## src/rtl/easyaxi_rd_slice.sv

```systemverilog
// easyaxi_rd_slice: registered AXI read-path slice with a 2-entry skid buffer
// on the AR (forward) and R (backward) channels, plus an outstanding-burst
// counter that throttles AR acceptance at MAX_OST.

// Generic 2-entry skid buffer: main stage drives the output, skid catches a
// beat that arrives while main is stalled. in_ready is a pure register.
module easyaxi_rd_slice_skid #(
  parameter int unsigned W = 8
) (
  input  logic         clk,
  input  logic         rst,
  input  logic         allow,
  input  logic         in_valid,
  output logic         in_ready,
  input  logic [W-1:0] in_data,
  output logic         out_valid,
  input  logic         out_ready,
  output logic [W-1:0] out_data
);

  logic         skid_valid;
  logic [W-1:0] skid_data;
  logic         in_fire;
  logic         main_free;
  logic         main_valid_n;
  logic         skid_valid_n;
  logic         load_main;
  logic         load_skid;
  logic         take_skid;

  // Next-state for main/skid occupancy and which register loads what.
  always_comb begin
    main_valid_n = out_valid;
    skid_valid_n = skid_valid;
    load_main    = 1'b0;
    load_skid    = 1'b0;
    take_skid    = 1'b0;
    in_fire      = in_valid & in_ready;
    main_free    = ~out_valid | out_ready;
    if (main_free) begin
      if (skid_valid) begin
        // Skid is older than anything arriving now; in_ready is 0 here.
        main_valid_n = 1'b1;
        skid_valid_n = 1'b0;
        take_skid    = 1'b1;
      end else begin
        main_valid_n = in_fire;
        load_main    = in_fire;
      end
    end else if (in_fire) begin
      skid_valid_n = 1'b1;
      load_skid    = 1'b1;
    end
  end

  // Control registers; ready is precomputed from next-cycle skid occupancy.
  always_ff @(posedge clk) begin
    if (rst) begin
      out_valid  <= 1'b0;
      skid_valid <= 1'b0;
      in_ready   <= 1'b0;
    end else begin
      out_valid  <= main_valid_n;
      skid_valid <= skid_valid_n;
      in_ready   <= ~skid_valid_n & allow;
    end
  end

  // Payload registers; only meaningful while the matching valid is set.
  always_ff @(posedge clk) begin
    if (take_skid) begin
      out_data <= skid_data;
    end else if (load_main) begin
      out_data <= in_data;
    end
    if (load_skid) begin
      skid_data <= in_data;
    end
  end

endmodule

module easyaxi_rd_slice #(
  parameter int unsigned AR_W    = 50,
  parameter int unsigned R_W     = 40,
  parameter int unsigned MAX_OST = 16
) (
  input  logic                           clk,
  input  logic                           rst,
  input  logic                           s_arvalid,
  output logic                           s_arready,
  input  logic [AR_W-1:0]                s_ar,
  output logic                           s_rvalid,
  input  logic                           s_rready,
  output logic [R_W-1:0]                 s_r,
  output logic                           m_arvalid,
  input  logic                           m_arready,
  output logic [AR_W-1:0]                m_ar,
  input  logic                           m_rvalid,
  output logic                           m_rready,
  input  logic [R_W-1:0]                 m_r,
  output logic [$clog2(MAX_OST+1)-1:0]   ost_cnt
);

  localparam int unsigned CNT_W = $clog2(MAX_OST + 1);

  logic             inc;
  logic             dec;
  logic             ar_allow;
  logic [CNT_W-1:0] cnt_next;

  // Outstanding-burst count: +1 on AR accept, -1 on upstream rlast, saturating.
  always_comb begin
    inc      = s_arvalid & s_arready;
    dec      = s_rvalid & s_rready & s_r[0] & (ost_cnt != CNT_W'(0));
    cnt_next = ost_cnt;
    if (inc && !dec && (ost_cnt != CNT_W'(MAX_OST))) begin
      cnt_next = ost_cnt + CNT_W'(1);
    end else if (dec && !inc) begin
      cnt_next = ost_cnt - CNT_W'(1);
    end
    ar_allow = (cnt_next != CNT_W'(MAX_OST));
  end

  // Counter register.
  always_ff @(posedge clk) begin
    if (rst) begin
      ost_cnt <= CNT_W'(0);
    end else begin
      ost_cnt <= cnt_next;
    end
  end

  easyaxi_rd_slice_skid #(.W(AR_W)) u_ar (
    .clk       (clk),
    .rst       (rst),
    .allow     (ar_allow),
    .in_valid  (s_arvalid),
    .in_ready  (s_arready),
    .in_data   (s_ar),
    .out_valid (m_arvalid),
    .out_ready (m_arready),
    .out_data  (m_ar)
  );

  easyaxi_rd_slice_skid #(.W(R_W)) u_r (
    .clk       (clk),
    .rst       (rst),
    .allow     (1'b1),
    .in_valid  (m_rvalid),
    .in_ready  (m_rready),
    .in_data   (m_r),
    .out_valid (s_rvalid),
    .out_ready (s_rready),
    .out_data  (s_r)
  );

endmodule

```

## config.mk

```make
export PLATFORM = ihp-sg13g2
export DESIGN_NAME = easyaxi_rd_slice
export DESIGN_NICKNAME = d
export VERILOG_FILES = /design/src/rtl/easyaxi_rd_slice.sv
export SDC_FILE = /design/constraint.sdc
export NUM_CORES = 1
export LEC_CHECK = 0
export BUFFER_PORTS_ARGS = -buffer_cell sg13g2_buf_2
export CORE_MARGIN = 18
export CORE_UTILIZATION = 40
export CTS_CLUSTER_SIZE = 5
export DETAILED_ROUTE_END_ITERATION = 10
export HOLD_SLACK_MARGIN = 0.03
export SLEW_MARGIN = 20
export SYNTH_ARGS = -nofsm -noshare
export SYNTH_HDL_FRONTEND = slang
export SYNTH_SLANG_ARGS = --single-unit
```

## constraint.sdc

```tcl
create_clock -name clk -period 0.93 [get_ports clk]
set_input_delay 0.093 -clock clk [delete_from_list [all_inputs] [get_ports clk]]
set_output_delay 0.093 -clock clk [all_outputs]
set_load 0.05 [all_outputs]
```

; Yosys cells after proc, flatten, opt, wreduce, memory -nomap -nowiden
; Index checks and enable logic that the tools add are counted.
[totals]
out_inout_bits = 99
ff_bits = 191
in_bits = 96
word_cells = 59
[classes]
n_mux = 24
n_reduce_logical = 8
n_eq_ne = 2
add_sub_neg = 2
bitwise_logic = 12
[op_table]
columns = op, n
row1 = 50-bit 2-to-1 mux, 2
row2 = 40-bit 2-to-1 mux, 2
row3 = 1-bit 2-to-1 mux, 18
row4 = 5-bit 2-to-1 mux, 2
row5 = "5-bit != test, second input constant", 2
row6 = 1-bit bitwise AND, 6
row7 = "5-bit by 1-bit adder with 5-bit output, second input constant", 1
row8 = 5-bit nonzero test, 1
row9 = "5-bit by 1-bit subtractor with 5-bit output, second input constant", 1
row10 = 1-bit inverter, 4
row11 = 2-bit nonzero test, 2
row12 = 1-bit logical AND, 3
row13 = 1-bit zero test, 2
row14 = 1-bit OR, 2

; Depth between registers and ports, before layout
; Gate-level depths: netlist (run 1).
[depth]
ltp_word = 9
ltp_mapped = 7

; Modules after synthesis
; Synthesis (run 1) repeated with hierarchy kept, for this count alone.
[unflattened]
hier_cells = 560
hier_area_um2 = 15592.8
[by_module_without_submodules]
columns = mod, seq_area_each_um2, instances, cells_each, area_each_um2
row1 = easyaxi_rd_slice_skid at u_ar, 5045.8, 1, 281, 8175.7
row2 = easyaxi_rd_slice_skid at u_r, 4066.1, 1, 228, 6700.6
row3 = easyaxi_rd_slice, 244.9, 1, 51, 716.6

; Least setup slack after synthesis (run 1)
; OpenSTA, ideal clock, no wires.
[synth_path]
path_type = reg2reg
startpoint = register ost_cnt[0]
endpoint = register ost_cnt[4]
path_stages_with_launch = 6
arrival_ns = 0.939
n_path_buf = 1
path_slack_ns = -0.138
t_required_ns = 0.801
setup_time_ns = 0.129
cell_sequence = dfrbpq_1 buf_4 inv_4 nor4_2 mux2_1 o21ai_1
[synth_between]
elab_chain_len = 6
word_cells_on_any_way = 11
cone_classes = add/sub (2) / eq/ne (1) / mux (2) / bitwise (1) / reduce/logical (5)
[synth_rtl]
columns = element, line_no
row1 = from (decl), 102  ; output logic [$clog2(MAX_OST+1)-1:0] ost_cnt
row2 = from (signal assigned), 130  ; ost_cnt <= cnt_next;
row3 = branches (longest 5 deep; another with 5-bit by 1-bit subtractor with 5-bit output), --
row4 = 5-bit 2-to-1 mux *, 117  ; if (inc && !dec && (ost_cnt != CNT_W'(MAX_OST))) begin
; Every way passes the cells marked *.
; A chain may end at the register's enable or synchronous reset.

; Final worst setup path (run 1)
[layout_path]
startpoint = register u_ar.in_ready
endpoint = register ost_cnt[3]
[layout_between]
elab_chain_len = 5
word_cells_on_any_way = 7
cone_classes = mux (2) / bitwise (1) / reduce/logical (4)
[layout_rtl]
columns = element, line_no
row1 = from (decl), 14  ; output logic in_ready,
row2 = from (signal assigned), 65  ; in_ready <= ~skid_valid_n & allow;
row3 = 1-bit bitwise AND *, 114  ; inc = s_arvalid & s_arready;
row4 = 1-bit zero test, 119  ; end else if (dec && !inc) begin
row5 = 1-bit logical AND, 119
row6 = 5-bit 2-to-1 mux, 119
row7 = 5-bit 2-to-1 mux *, 117
; Every way passes the cells marked *; elsewhere a longest branch is shown, timed or not.

==> impl_summary.log, run 1 <==
[metrics] status: finished, violations left
[metrics] failing checks: max-fanout violations, negative setup slack
[metrics] FF-to-FF End: ost_cnt[3]
[metrics] multi-input gate area in the final layout: 5250 um^2
[metrics] TritonCTS buffer count: 49
[metrics] die height: 234 um
[metrics] number of placed cells counting well taps: 1168
[metrics] clock tree root driver cell: sg13g2_buf_8
[metrics] DRC errors left: 0
[metrics] area share of the largest cell type after synthesis: about three fifths
[metrics] slew of the pin with the lowest slew margin: 0.214 ns
[metrics] proportion of layout cells with a drive suffix above 1: 26.9%
[metrics] buffers and inverters on the worst path: 2
[metrics] overall die area: 54900 um^2
[metrics] Avg Inst Size Synth: 21.7 um^2
[metrics] pre-CTS setup slack: -0.186 ns
[metrics] pins over their slew limit: 0
[metrics] cell chain of the critical path: nand2_2 -> buf_4 -> buf_1 -> and4_2 -> or4_2 -> o21ai_1
[metrics] critical path class: reg2reg
[metrics] reg-to-reg setup timing slack: -0.007 ns
[metrics] Metal3 wire len: 13.9 mm
[metrics] number of maximum-capacitance constraint violations: 0
[metrics] synthesized netlist cell count: 725
[metrics] power per unit of standard cell area: 1080 nW/um^2
[metrics] detailed-route wire length: 32.7 mm
[metrics] worst-skew pair later-pin latency: 0.37 ns
[metrics] kind of launch point of the worst setup path: flop
[metrics] final hold violations: 0
[metrics] layout net count: 1419
[metrics] initial core utilization: between 40% and 50%
[metrics] sequential cell area fraction in the yosys report: between 50% and 60%
[metrics] clock tree from TritonCTS: built
[metrics] routed length on Metal4: 643 um
[metrics] final hold slack: 0.186 ns
[metrics] count of endpoints failing setup in the final report: 1
[metrics] synthesis-to-layout area growth: 46.6%
[metrics] commonest non-fill, non-tap cell in the layout: sg13g2_buf_2
[metrics] Final Instance Count excl. Fillers: 1325
[metrics] largest fanout of any net on the critical path: 3
[metrics] wire length the detailed router placed on Metal2: between 15 and 20 mm
[metrics] unrepaired setup endpoints after global routing: yes
[metrics] Sinks on Clock Net: ~190
[metrics] floorplan die width: 234 um
[metrics] CP Data Required Time: 1.17 ns
[metrics] via count of the first global-routing pass: 7422
[metrics] number of tapcells: 0
[metrics] hold wc startpoint: s_arvalid
[metrics] ratio of routed vias to standard cells: 5.39
[metrics] number of max-fanout violations in the final report: 1
[metrics] Crit path max-delay family: simple AND/OR/NAND/NOR gates
[metrics] Clk pin slew, worst setup/hold paths: 0.03 ns
[metrics] setup total negative slack: -0.00721 ns
[metrics] worst reg2reg path startpoint: u_ar.in_ready
[metrics] combined global-route utilization of all metal layers: 7.71%
[metrics] longest individual stage delay on the worst path: 0.20 ns
[metrics] post-route minimum period: around 0.94 ns
[metrics] commonest non-fill, non-tap cells in the layout: 206 x sg13g2_buf_2, 191 x sg13g2_tiehi, 182 x sg13g2_dfrbpq_1
[metrics] total half-perimeter wirelength after legalization and detailed placement: 24.1 mm
[metrics] Mapped Area: 15700 um^2
[metrics] Worst IR Drop VDD: ~17 mV
[metrics] Starting DRT DRC Count: 363
[metrics] core footprint: roughly 39000 um^2
[metrics] TritonRoute pass-1 iters: 5
[metrics] Boundary Pins: 195
[metrics] routed wire length per instance: 24.7 um
[metrics] biggest area contributors in the synthesized netlist: sg13g2_dfrbpq_1 59%, sg13g2_mux2_1 11%, sg13g2_a22oi_1 7.0%, sg13g2_a21oi_1 5.0%, sg13g2_buf_8 3.4%
[metrics] routed vias: 7138
[metrics] register area: 9370 um^2
[metrics] row cnt: 52
[metrics] first-pass GRT wire length: roughly 50 mm
[metrics] largest clock skew in the final design: 0.00734 ns
[metrics] Final ANT Viol Nets: 0
[metrics] class of the tightest hold or removal check: in2reg
[metrics] Worst Setup End Kind: flop
[metrics] gp weighted congestion: 0.521
[metrics] worst relative slew slack: between 90% and 100%
[metrics] Ys Warns: 1
[metrics] signal arrival time at the worst endpoint: 1.17 ns
[metrics] Finished Core Util: 59.3%
[metrics] R2R depth: 6
[metrics] overflow left after global routing: 0
[metrics] PnR worst setup slack: -0.00721 ns
[metrics] endpoint with the worst hold slack: ost_cnt[0]
[metrics] critical path's slowest cell: sg13g2_or4_2
[metrics] instance count along the most critical hold path: 5
[metrics] distinct cell type count after synthesis: 35
[metrics] ANT cells: 0
[metrics] leakage power: approximately 1.2 uW
[metrics] pin count of the biggest net entering global routing: 17
[metrics] count of state elements after synthesis: 191
[metrics] count of H-tree levels built during CTS: 5
[metrics] initial antenna violation count: 0
[metrics] share of the cycle needed by the critical path after routing: 101%
[metrics] cell type contributing the most total cell area after synthesis: sg13g2_dfrbpq_1
[metrics] maximum achievable frequency: 1070 MHz
[metrics] input/output buffers: 194
[metrics] number of buffers on the longest clock path: 3
[metrics] fillers: 1934
==> how the worst max path moves through the flow <==
stage / start / to / slack, ns / cells after the start
after global placement: s_rready / u_r.out_data[9] / -0.03 / 7
final: u_ar.in_ready / ost_cnt[3] / -0.007 / 6
after CTS: u_ar.in_ready / ost_cnt[3] / -0.002 / 6
after floorplan: ost_cnt[0] / ost_cnt[4] / -0.04 / 5
after detailed placement: u_ar.in_ready / u_ar.out_data[34] / -0.19 / 7
after global routing: u_ar.in_ready / u_ar.out_data[28] / -0.06 / 6
==> synth_stat cells <==
cell type / instances
sg13g2_dfrbpq_1: 191
sg13g2_a22oi_1: 101
sg13g2_mux2_1: 92
sg13g2_a21oi_1: 86
sg13g2_o21ai_1: 57
sg13g2_nor2_1: 51
sg13g2_nor2b_1: 44
sg13g2_buf_8: 23
sg13g2_buf_1: 20
sg13g2_buf_4: 11
sg13g2_buf_16: 5
sg13g2_buf_2: 5
sg13g2_nand3_1: 4
sg13g2_nand2_1: 3
sg13g2_nand2_2: 3
sg13g2_nor2_2: 3
sg13g2_nor3_1: 3
sg13g2_and2_1: 2
sg13g2_inv_1: 2
sg13g2_nor4_1: 2
sg13g2_or4_1: 2
sg13g2_xnor2_1: 2
sg13g2_a21o_1: 1
sg13g2_a21oi_2: 1
sg13g2_a221oi_1: 1
sg13g2_and3_1: 1
sg13g2_and4_2: 1
sg13g2_inv_2: 1
sg13g2_inv_4: 1
sg13g2_nand2b_1: 1
sg13g2_nand2b_2: 1
sg13g2_nor4_2: 1
sg13g2_or3_1: 1
sg13g2_or4_2: 1
sg13g2_tiehi: 1
==> where the power goes <==
part           switching (uW)  total (uW)  internal [uW]
sequential                594       13600          13000
clock                    2540        7680           5140
combinational            2010        3560           1550
total                    5140       24900          19700
==> what timing repair did <==
action,CTS,global route
endpoints found under the setup margin,120,138
gates cloned,0,0
endpoints found under the hold margin,187,0
gates resized for setup,19,57
setup buffers,1,11
hold buffers,94,0
pin swaps,3,10
==> cell families after synthesis <==
| kind of cell | after synthesis | synth area share [%] |
|---|---|---|
| DFF | 191 | 59.5 |
| AOI/OAI and AO/OA | 247 | 15.5 |
| and+or+nand+nor | 124 | 6.94 |
| xor gates and xnor gates | 2 | 0.184 |
| buffers and inverters | 68 | 7.30 |
| muxes | 92 | 10.6 |
| other | 1 | 0.0461 |
==> worst reg2reg max path: cells and delay by family, from the launching register on <==
family	cells	stage delay (ns)
compound gates	1	0.04
buf+inv	2	0.19
flops	1	0.19
simple gates	3	0.39
==> routing by layer <==
layer / part of all wire [%] / global-route usage [%]
Metal2: 55 / 19.6
Metal5: 0 / 0
Metal4: 2.0 / 0
Metal3: 43 / 12.0
==> registers in the layout, indices dropped and copies added, names as in the netlist <==
register / flops
u_r.skid_data: 40
u_ar.skid_data: 50
u_ar.skid_valid: 1
u_ar.in_ready: 1
u_r.out_valid: 1
ost_cnt: 5
u_ar.out_data: 50
u_r.skid_valid: 1
u_r.in_ready: 1
u_r.out_data: 40
u_ar.out_valid: 1
==> cell type report <==
class	count	share of cell area [%]
flip-flops and latches	191	40.6
clock inverters	1	0.0236
multi-input cells	465	22.7
inverters	4	0.126
clock buffers	52	6.61
tie cells	191	6.01
repair buffers	421	23.9
==> through the flow <==
step                      area (um^2)  power, uW
after global routing            23100      25700
after CTS                       22500      24900
after floorplan                 17100      15800
after global placement          19300      16800
after detailed placement        19300      16900
final                           23100      24900
Power figures use the tool's default switching activity.
==> inputs of run 2 (changes only) <==
--- a/config.mk
+++ b/config.mk
@@ -7,10 +7,11 @@
 export LEC_CHECK = 0
 export BUFFER_PORTS_ARGS = -buffer_cell sg13g2_buf_2
 export CORE_MARGIN = 18
-export CORE_UTILIZATION = 40
+export CORE_UTILIZATION = 50
 export CTS_CLUSTER_SIZE = 5
 export DETAILED_ROUTE_END_ITERATION = 10
 export HOLD_SLACK_MARGIN = 0.03
+export PLACE_DENSITY = 0.79
 export SLEW_MARGIN = 20
 export SYNTH_ARGS = -nofsm -noshare
 export SYNTH_HDL_FRONTEND = slang
==> constraint.sdc (replaced) <==
create_clock -name clk -period 0.93 [get_ports clk]
set_input_delay 0.093 -clock clk [delete_from_list [all_inputs] [get_ports clk]]
set_output_delay 0.093 -clock clk [all_outputs]
set_load 0.1 [all_outputs]
==> run 2 against run 1 <==
Compared with the run above:
- final cell count is 0.38% higher
- largest cell class unchanged
- non-clock buffer count is 6 higher
- largest power group unchanged
- worst hold slack worse by 0.12 ns
- global-route usage is 2.8 points higher
- design area is 5.0% higher
- highest routed layer is now Metal5
- the flow still finishes with violations (max-fanout violations, negative setup slack)
- first-iteration DRC count is 83% higher
- core utilization is 19 points higher
- power is 8.4% higher
- die area is 17% lower
==> impl_summary.log, run 2 (synthesis gave the netlist of run 1 again) <==
[metrics] row cnt: 46 (-12%)
[metrics] maximum achievable frequency: 990 MHz (-7.2%)
[metrics] routed wire length per instance: 30.5 um (+24%)
[metrics] FF-to-FF End: u_ar.out_data[39]
[metrics] summed area of non-filler cells in the final layout: 24200 um^2 (+5.0%)
[metrics] unrepaired setup endpoints after global routing: yes
[metrics] TritonRoute pass-1 iters: 5 (unchanged)
[metrics] total power: 27000 uW (+8.4%)
[metrics] Final ANT Viol Nets: 0 (unchanged)
[metrics] power per unit of standard cell area: 1110 nW/um^2 (+3.3%)
[metrics] overflow left after global routing: 0 (unchanged)
[metrics] status: finished, violations left
[metrics] number of tapcells: 0 (unchanged)
[metrics] worst-skew pair later-pin latency: 0.38 ns (about the same)
[metrics] Worst IR Drop VDD: 27.9 mV (+68%)
[metrics] signal arrival time at the worst endpoint: 1.23 ns (+0.06 ns)
[metrics] worst reg2reg path startpoint: u_ar.in_ready
[metrics] core footprint: 30800 um^2 (-21%)
[metrics] slew of the pin with the lowest slew margin: 0.235 ns (+0.0206 ns)
[metrics] Starting DRT DRC Count: 663 (+83%)
[metrics] gr busiest metal: Metal2
[metrics] commonest non-fill, non-tap cell in the layout: sg13g2_tiehi
[metrics] via count of the first global-routing pass: 7761 (+4.6%)
[metrics] commonest non-fill, non-tap cells in the layout: 191 x sg13g2_tiehi, 181 x sg13g2_dfrbpq_1, 129 x sg13g2_buf_2
[metrics] kind of launch point of the worst setup path: flop
[metrics] TritonCTS buffer count: 49 (unchanged)
[metrics] Metal2 Track Usage GR: 28.2% (+8.6 points)
[metrics] synthesis-to-layout area growth: 53.8%
[metrics] Clk pin slew, worst setup/hold paths: 0.03 ns (about the same)
[metrics] Final Instance Count excl. Fillers: 1330 (+0.38%)
[metrics] worst relative slew slack: 90.6% (-0.82 points)
[metrics] leakage power: 0.695 uW (-42%)
[metrics] count of endpoints failing setup in the final report: 49 (+48)
[metrics] input/output buffers: 194 (unchanged)
[metrics] initial antenna violation count: 0 (unchanged)
[metrics] placed cell areas: 19400 um^2 (+0.31%)
[metrics] global routing Metal3 resource utilization: 14.9% (+2.9 points)
[metrics] failing checks: max-fanout violations, negative setup slack
[metrics] final hold slack: 0.0612 ns (-0.124 ns)
[metrics] PnR worst setup slack: -0.0797 ns (-0.0724 ns)
[metrics] reg-to-reg setup timing slack: -0.08 ns (-0.07 ns)
[metrics] Boundary Pins: 195 (unchanged)
[metrics] largest clock skew in the final design: 0.00853 ns (+0.00119 ns)
[metrics] number of buffers on the longest clock path: 3 (unchanged)
[metrics] longest individual stage delay on the worst path: 0.19 ns (about the same)
[metrics] pins over their slew limit: 0 (unchanged)
[metrics] largest fanout of any net on the critical path: 8 (+5)
[metrics] Sinks on Clock Net: 191 (unchanged)
[metrics] post-route minimum period: 1.01 ns (+0.0724 ns)
[metrics] class of the tightest hold or removal check: in2reg
[metrics] proportion of layout cells with a drive suffix above 1: 31.5% (+4.6 points)
[metrics] Metal4 routing resource usage after global routing: 0.311% (+0.31 points)
[metrics] count of H-tree levels built during CTS: 5 (unchanged)
[metrics] floorplan die width: 213 um (-8.9%)
[metrics] leading registers by flop count: u_ar.out_data x50, u_ar.skid_data x50
[metrics] critical path's slowest cell: sg13g2_dfrbpq_2
[metrics] Worst Setup End Kind: flop
[metrics] initial core utilization: 51.1% (+11 points)
[metrics] Crit path top cell by count: sg13g2_buf_2
[metrics] final hold violations: 0 (unchanged)
[metrics] first-pass GRT wire length: 55.2 mm (+11%)
[metrics] combined global-route utilization of all metal layers: 10.5% (+2.8 points)
[metrics] gp weighted congestion: 0.528 (+1.3%)
[metrics] clock tree root driver cell: sg13g2_buf_8
[metrics] ANT cells: 0 (unchanged)
[metrics] clock tree from TritonCTS: built
[metrics] instance count along the most critical hold path: 4 (-1)
[metrics] total half-perimeter wirelength after legalization and detailed placement: 24.2 mm (+0.38%)
[metrics] endpoint with the worst hold slack: u_r.skid_valid
[metrics] pre-CTS setup slack: -0.0769 ns (+0.110 ns)
[metrics] detailed-route wire length: 40.6 mm (+24%)
[metrics] routed vias: 7924 (+11%)
[metrics] overall die area: 45600 um^2 (-17%)
[metrics] die height: 213 um (-8.9%)
[metrics] cell chain of the critical path: nand2_2 -> buf_2 -> buf_2 -> a22oi_1 -> o21ai_1
[metrics] share of the cycle needed by the critical path after routing: 109% (+7.8 points)
[metrics] DRC errors left: 0 (unchanged)
[metrics] hold wc startpoint: m_rvalid
[metrics] number of placed cells counting well taps: 1166 (-0.17%)
[metrics] number of max-fanout violations in the final report: 1 (unchanged)
[metrics] critical path class: reg2reg
[metrics] pin count of the biggest net entering global routing: 17 (unchanged)
[metrics] CP Data Required Time: 1.15 ns (-0.02 ns)
[metrics] R2R depth: 5 (-1)
[metrics] layout net count: 1425 (+0.42%)
[metrics] number of maximum-capacitance constraint violations: 0 (unchanged)
[metrics] ratio of routed vias to standard cells: 5.96 (+11%)
[run 2: layout make-up]
type                    count  area (um^2)
multi-input cells         465         5460
tie cells                 191         1390
clock inverters             1         5.44
flip-flops and latches    191         9380
fillers                  1013         6580
repair buffers            427         6440
clock buffers              51         1520
inverters                   4         29.0
[run 2: layer usage]
metal / part of all wire (%) / wire (um)
Metal5: 0.032 / 13
Metal4: 5.3 / 2160
Metal3: 38 / 15200
Metal2: 57 / 23200
[run 2: timing repair]
| action | 4_1_cts | 5_1_grt |
|---|---|---|
| endpoints found under the setup margin | 80 | 239 |
| endpoints found under the hold margin | 188 | 0 |
| hold buffers | 93 | 0 |
| setup buffers | 11 | 12 |
| gates resized for setup | 59 | 153 |
| pin swaps | 19 | 27 |
[run 2: where the power goes]
group,switching [uW],total (uW),internal [uW]
Combinational,3390,5410,2020
Clock,2630,7760,5130
Sequential,749,13800,13000
[run 2: how the worst max path moves through the flow]
stage | startpoint | endpoint | slack [ns] | depth (start not counted)
floorplan | u_ar.in_ready | ost_cnt[4] | -0.13 | 5
global placement | s_rready | u_r.out_data[9] | -0.02 | 7
detailed placement | u_ar.in_ready | u_ar.out_data[19] | -0.08 | 5
CTS | u_ar.out_valid | u_ar.skid_data[31] | -0.05 | 5
global route | u_ar.in_ready | u_ar.out_data[39] | -0.14 | 6
finish | u_ar.in_ready | u_ar.out_data[39] | -0.08 | 5
[run 2: per-stage QoR]
stage	TNS, ns	util [%]
floorplan	-16.46	-
CTS	-1.21	74.6
detailed placement	-1.22	63.0
finish	-1.35	78.6
global route	-5.99	78.6
global placement	-0.275	63.0
[run 2: worst max-delay path: cells and delay by family (launching register included)]
kind	cells	cell delay (ns)
buffers and inverters	2	0.32
AOI/OAI and AO/OA	2	0.28
and+or+nand+nor	1	0.07
DFF	1	0.19
==> inputs of run 3 (changes only) <==
--- a/config.mk
+++ b/config.mk
@@ -6,6 +6,7 @@
 export NUM_CORES = 1
 export LEC_CHECK = 0
 export BUFFER_PORTS_ARGS = -buffer_cell sg13g2_buf_2
+export CORE_ASPECT_RATIO = 1.25
 export CORE_MARGIN = 18
 export CORE_UTILIZATION = 50
 export CTS_CLUSTER_SIZE = 5
==> run 3 against run 2 <==
Compared with the run above:
- the flow still finishes with violations (max-fanout violations, negative setup slack)
- core utilization shrank 2.5 points
- global-route usage shrank 0.37 points
- clock skew shrank 0.0024 ns
- setup slack lost 0.0039 ns
- sequential power is essentially flat
- critical path depth grew 2
- via count shrank 3.6%
- fmax shrank 0.38%
- count of clock-buffer cells in the layout grew 3
- non-clock buffer count shrank 5
- worst hold slack lost 0.0019 ns
- largest power group unchanged
- design area shrank 2.1%
==> impl_summary.log, run 3 (synthesis gave the netlist of run 1 again) <==
[metrics] kind of launch point of the worst setup path: flop
[metrics] TritonRoute pass-1 iters: 5 (unchanged)
[metrics] class of the tightest hold or removal check: in2reg
[metrics] P_int: 20200 uW (-0.13%)
[metrics] number of placed cells counting well taps: 1167 (+0.086%)
[metrics] final hold violations: 0 (unchanged)
[metrics] wire length the detailed router placed on Metal2: 20.9 mm (-9.7%)
[metrics] commonest non-fill, non-tap cell in the layout: sg13g2_tiehi
[metrics] leading registers by flop count: u_ar.out_data x50, u_ar.skid_data x50
[metrics] number of maximum-capacitance constraint violations: 0 (unchanged)
[metrics] routed length on Metal4: 2.38 mm (+10%)
[metrics] overflow left after global routing: 0 (unchanged)
[metrics] fillers: 1110 (+9.6%)
[metrics] part of the total power dissipated in the clock network: 28.8% (about the same)
[metrics] worst relative slew slack: 91.3% (+0.61 points)
[metrics] worst reg2reg path startpoint: u_ar.out_valid
[metrics] Final ANT Viol Nets: 0 (unchanged)
[metrics] detailed-route wire length: 37.3 mm (-8.2%)
[metrics] count of H-tree levels built during CTS: 5 (unchanged)
[metrics] TritonCTS buffer count: 49 (unchanged)
[metrics] number of tapcells: 0 (unchanged)
[metrics] power per unit of standard cell area: 1130 nW/um^2 (+1.4%)
[metrics] Boundary Pins: 195 (unchanged)
[metrics] routed wire length per instance: 28.1 um (-8.1%)
[metrics] initial antenna violation count: 0 (unchanged)
[metrics] Metal3 wire len: 13.9 mm (-8.5%)
[metrics] first-pass GRT wire length: 53.6 mm (-2.9%)
[metrics] Clk pin slew, worst setup/hold paths: 0.03 ns (about the same)
[metrics] pin count of the biggest net entering global routing: 17 (unchanged)
[metrics] largest fanout of any net on the critical path: 8 (unchanged)
[metrics] Switching Fraction: 24.6% (-0.51 points)
[metrics] largest clock skew in the final design: 0.00617 ns (-0.00236 ns)
[metrics] commonest non-fill, non-tap cells in the layout: 191 x sg13g2_tiehi, 181 x sg13g2_dfrbpq_1, 133 x sg13g2_buf_2
[metrics] clock tree from TritonCTS: built
[metrics] maximum achievable frequency: 987 MHz (-0.38%)
[metrics] sequential fraction of design power: 51.5% (+0.3 points)
[metrics] Sinks on Clock Net: 191 (unchanged)
[metrics] ANT cells: 0 (unchanged)
[metrics] DRC errors left: 0 (unchanged)
[metrics] combined global-route utilization of all metal layers: 10.1% (-0.37 points)
[metrics] failing checks: max-fanout violations, negative setup slack
[metrics] Final Instance Count excl. Fillers: 1328 (-0.15%)
[metrics] Starting DRT DRC Count: 525 (-21%)
[metrics] row cnt: 52 (+13%)
[metrics] count of endpoints failing setup in the final report: 98 (+100%)
[metrics] layout net count: 1420 (-0.35%)
[metrics] pins over their slew limit: 0 (unchanged)
[metrics] clock tree root driver cell: sg13g2_buf_8
[metrics] critical path class: reg2reg
[metrics] slew of the pin with the lowest slew margin: 0.219 ns (-0.0153 ns)
[metrics] Worst IR Drop VDD: 10.9 mV (-61%)
[metrics] routed vias: 7637 (-3.6%)
[metrics] initial core utilization: 50.6% (-0.55 points)
[metrics] Worst Setup End Kind: flop
[metrics] input/output buffers: 194 (unchanged)
[metrics] share of the cycle needed by the critical path after routing: 109% (+0.42 points)
[metrics] start point of the critical path: u_ar.out_valid
[metrics] CP Data Required Time: 1.16 ns (about the same)
[metrics] PnR worst setup slack: -0.0835 ns (-0.00387 ns)
[metrics] overall die area: 45600 um^2 (+0.18%)
[metrics] via count of the first global-routing pass: 7711 (-0.64%)
[metrics] FF-to-FF End: u_ar.out_data[19]
[metrics] worst-skew pair later-pin latency: 0.37 ns (about the same)
[metrics] worst setup path endpoint: u_ar.out_data[19]
[metrics] number of buffers on the longest clock path: 3 (unchanged)
[metrics] total net switching power: 6580 uW (-2.8%)
[metrics] gp weighted congestion: 0.552 (+4.6%)
[metrics] floorplan die width: 195 um (-8.8%)
[metrics] reg-to-reg setup timing slack: -0.08 ns (about the same)
[metrics] post-route minimum period: 1.01 ns (+0.00387 ns)
[metrics] synthesis-to-layout area growth: 50.6%
[metrics] core footprint: 31100 um^2 (+1.1%)
[metrics] R2R depth: 7 (+2)
[metrics] part of the power in combinational logic: 19.6% (-0.5 points)
[metrics] die height: 234 um (+9.8%)
[metrics] final hold slack: 0.0593 ns (-0.00188 ns)
[metrics] ratio of routed vias to standard cells: 5.75 (-3.5%)
[metrics] signal arrival time at the worst endpoint: 1.24 ns (about the same)
[metrics] proportion of layout cells with a drive suffix above 1: 30.0% (-1.5 points)
[metrics] Finished Core Util: 76.1% (-2.5 points)
[metrics] status: finished, violations left
[metrics] unrepaired setup endpoints after global routing: yes
[metrics] total half-perimeter wirelength after legalization and detailed placement: 24.0 mm (-0.58%)
[metrics] leakage power: 0.729 uW (+4.9%)
[metrics] number of max-fanout violations in the final report: 1 (unchanged)
-- run 3: worst min path at each step --
stage,startpoint,end,slack [ns],depth (start not counted)
after floorplan,rst,u_ar.in_ready,0.22,3
after global placement,rst,u_ar.skid_valid,0.28,2
after detailed placement,u_r.out_data[18],u_r.out_data[18],0.29,2
after CTS,m_arready,u_ar.skid_valid,0.04,4
after global routing,m_arready,u_ar.skid_valid,0.05,4
final,m_arready,u_ar.skid_valid,0.06,4
-- run 3: final cells by class --
class | count | area, um^2 | area share, %
multi-input combinational | 465 | 5390 | 22.7
tie | 191 | 1390 | 5.85
timing repair buffer | 422 | 5970 | 25.2
sequential | 191 | 9380 | 39.6
clock inverter | 1 | 5.44 | 0.0230
clock buffer | 54 | 1540 | 6.50
inverter | 4 | 29.0 | 0.122
-- run 3: layer usage --
| metal | global-route usage, % | part of all wire, % | vias up |
|---|---|---|---|
| Metal5 | 0 | 0.046 | - |
| Metal4 | 0.686 | 6.4 | 2 |
| Metal3 | 13.8 | 37 | 340 |
| Metal2 | 27.8 | 56 | 3483 |
| Metal1 | - | - | 3812 |
-- run 3: power groups by stage --
stage,combinational (uW),clock (uW),sequential [uW]
2_1_floorplan,1270,0,15800
3_3_place_gp,4370,0,13700
3_5_place_dp,4430,0,13800
4_1_cts,4860,7770,13700
5_1_grt,5480,8140,13900
6_report,5250,7720,13800
-- run 3: critical path, stage by stage (launching register included) --
cell and delay [ns]:
sg13g2_dfrbpq_2 0.19, sg13g2_nor2b_2 0.10, sg13g2_buf_2 0.08, sg13g2_nor2_2 0.10, sg13g2_buf_8 0.13, sg13g2_buf_16 0.08
sg13g2_a22oi_1 0.07, sg13g2_o21ai_1 0.12
-- run 3: metrics by stage --
stage / setup TNS (ns) / total power [uW] / cell area, um^2 / setup WS (ns)
after detailed placement: -1.90 / 18200 / 19400 / -0.0612
after global placement: -0.531 / 18100 / 19400 / -0.0419
after CTS: -0.235 / 26300 / 22900 / -0.0237
after global routing: -8.76 / 27500 / 23700 / -0.153
final: -3.28 / 26700 / 23700 / -0.0835
after floorplan: -16.46 / 17100 / 17500 / -0.126
-- run 3: repair_timing --
| action | CTS | global route |
|---|---|---|
| setup endpoints to repair | 124 | 220 |
| hold buffers | 92 | 0 |
| hold endpoints to repair | 189 | 0 |
| pin swaps | 31 | 42 |
| resized for setup | 68 | 114 |
| setup buffers | 3 | 11 |
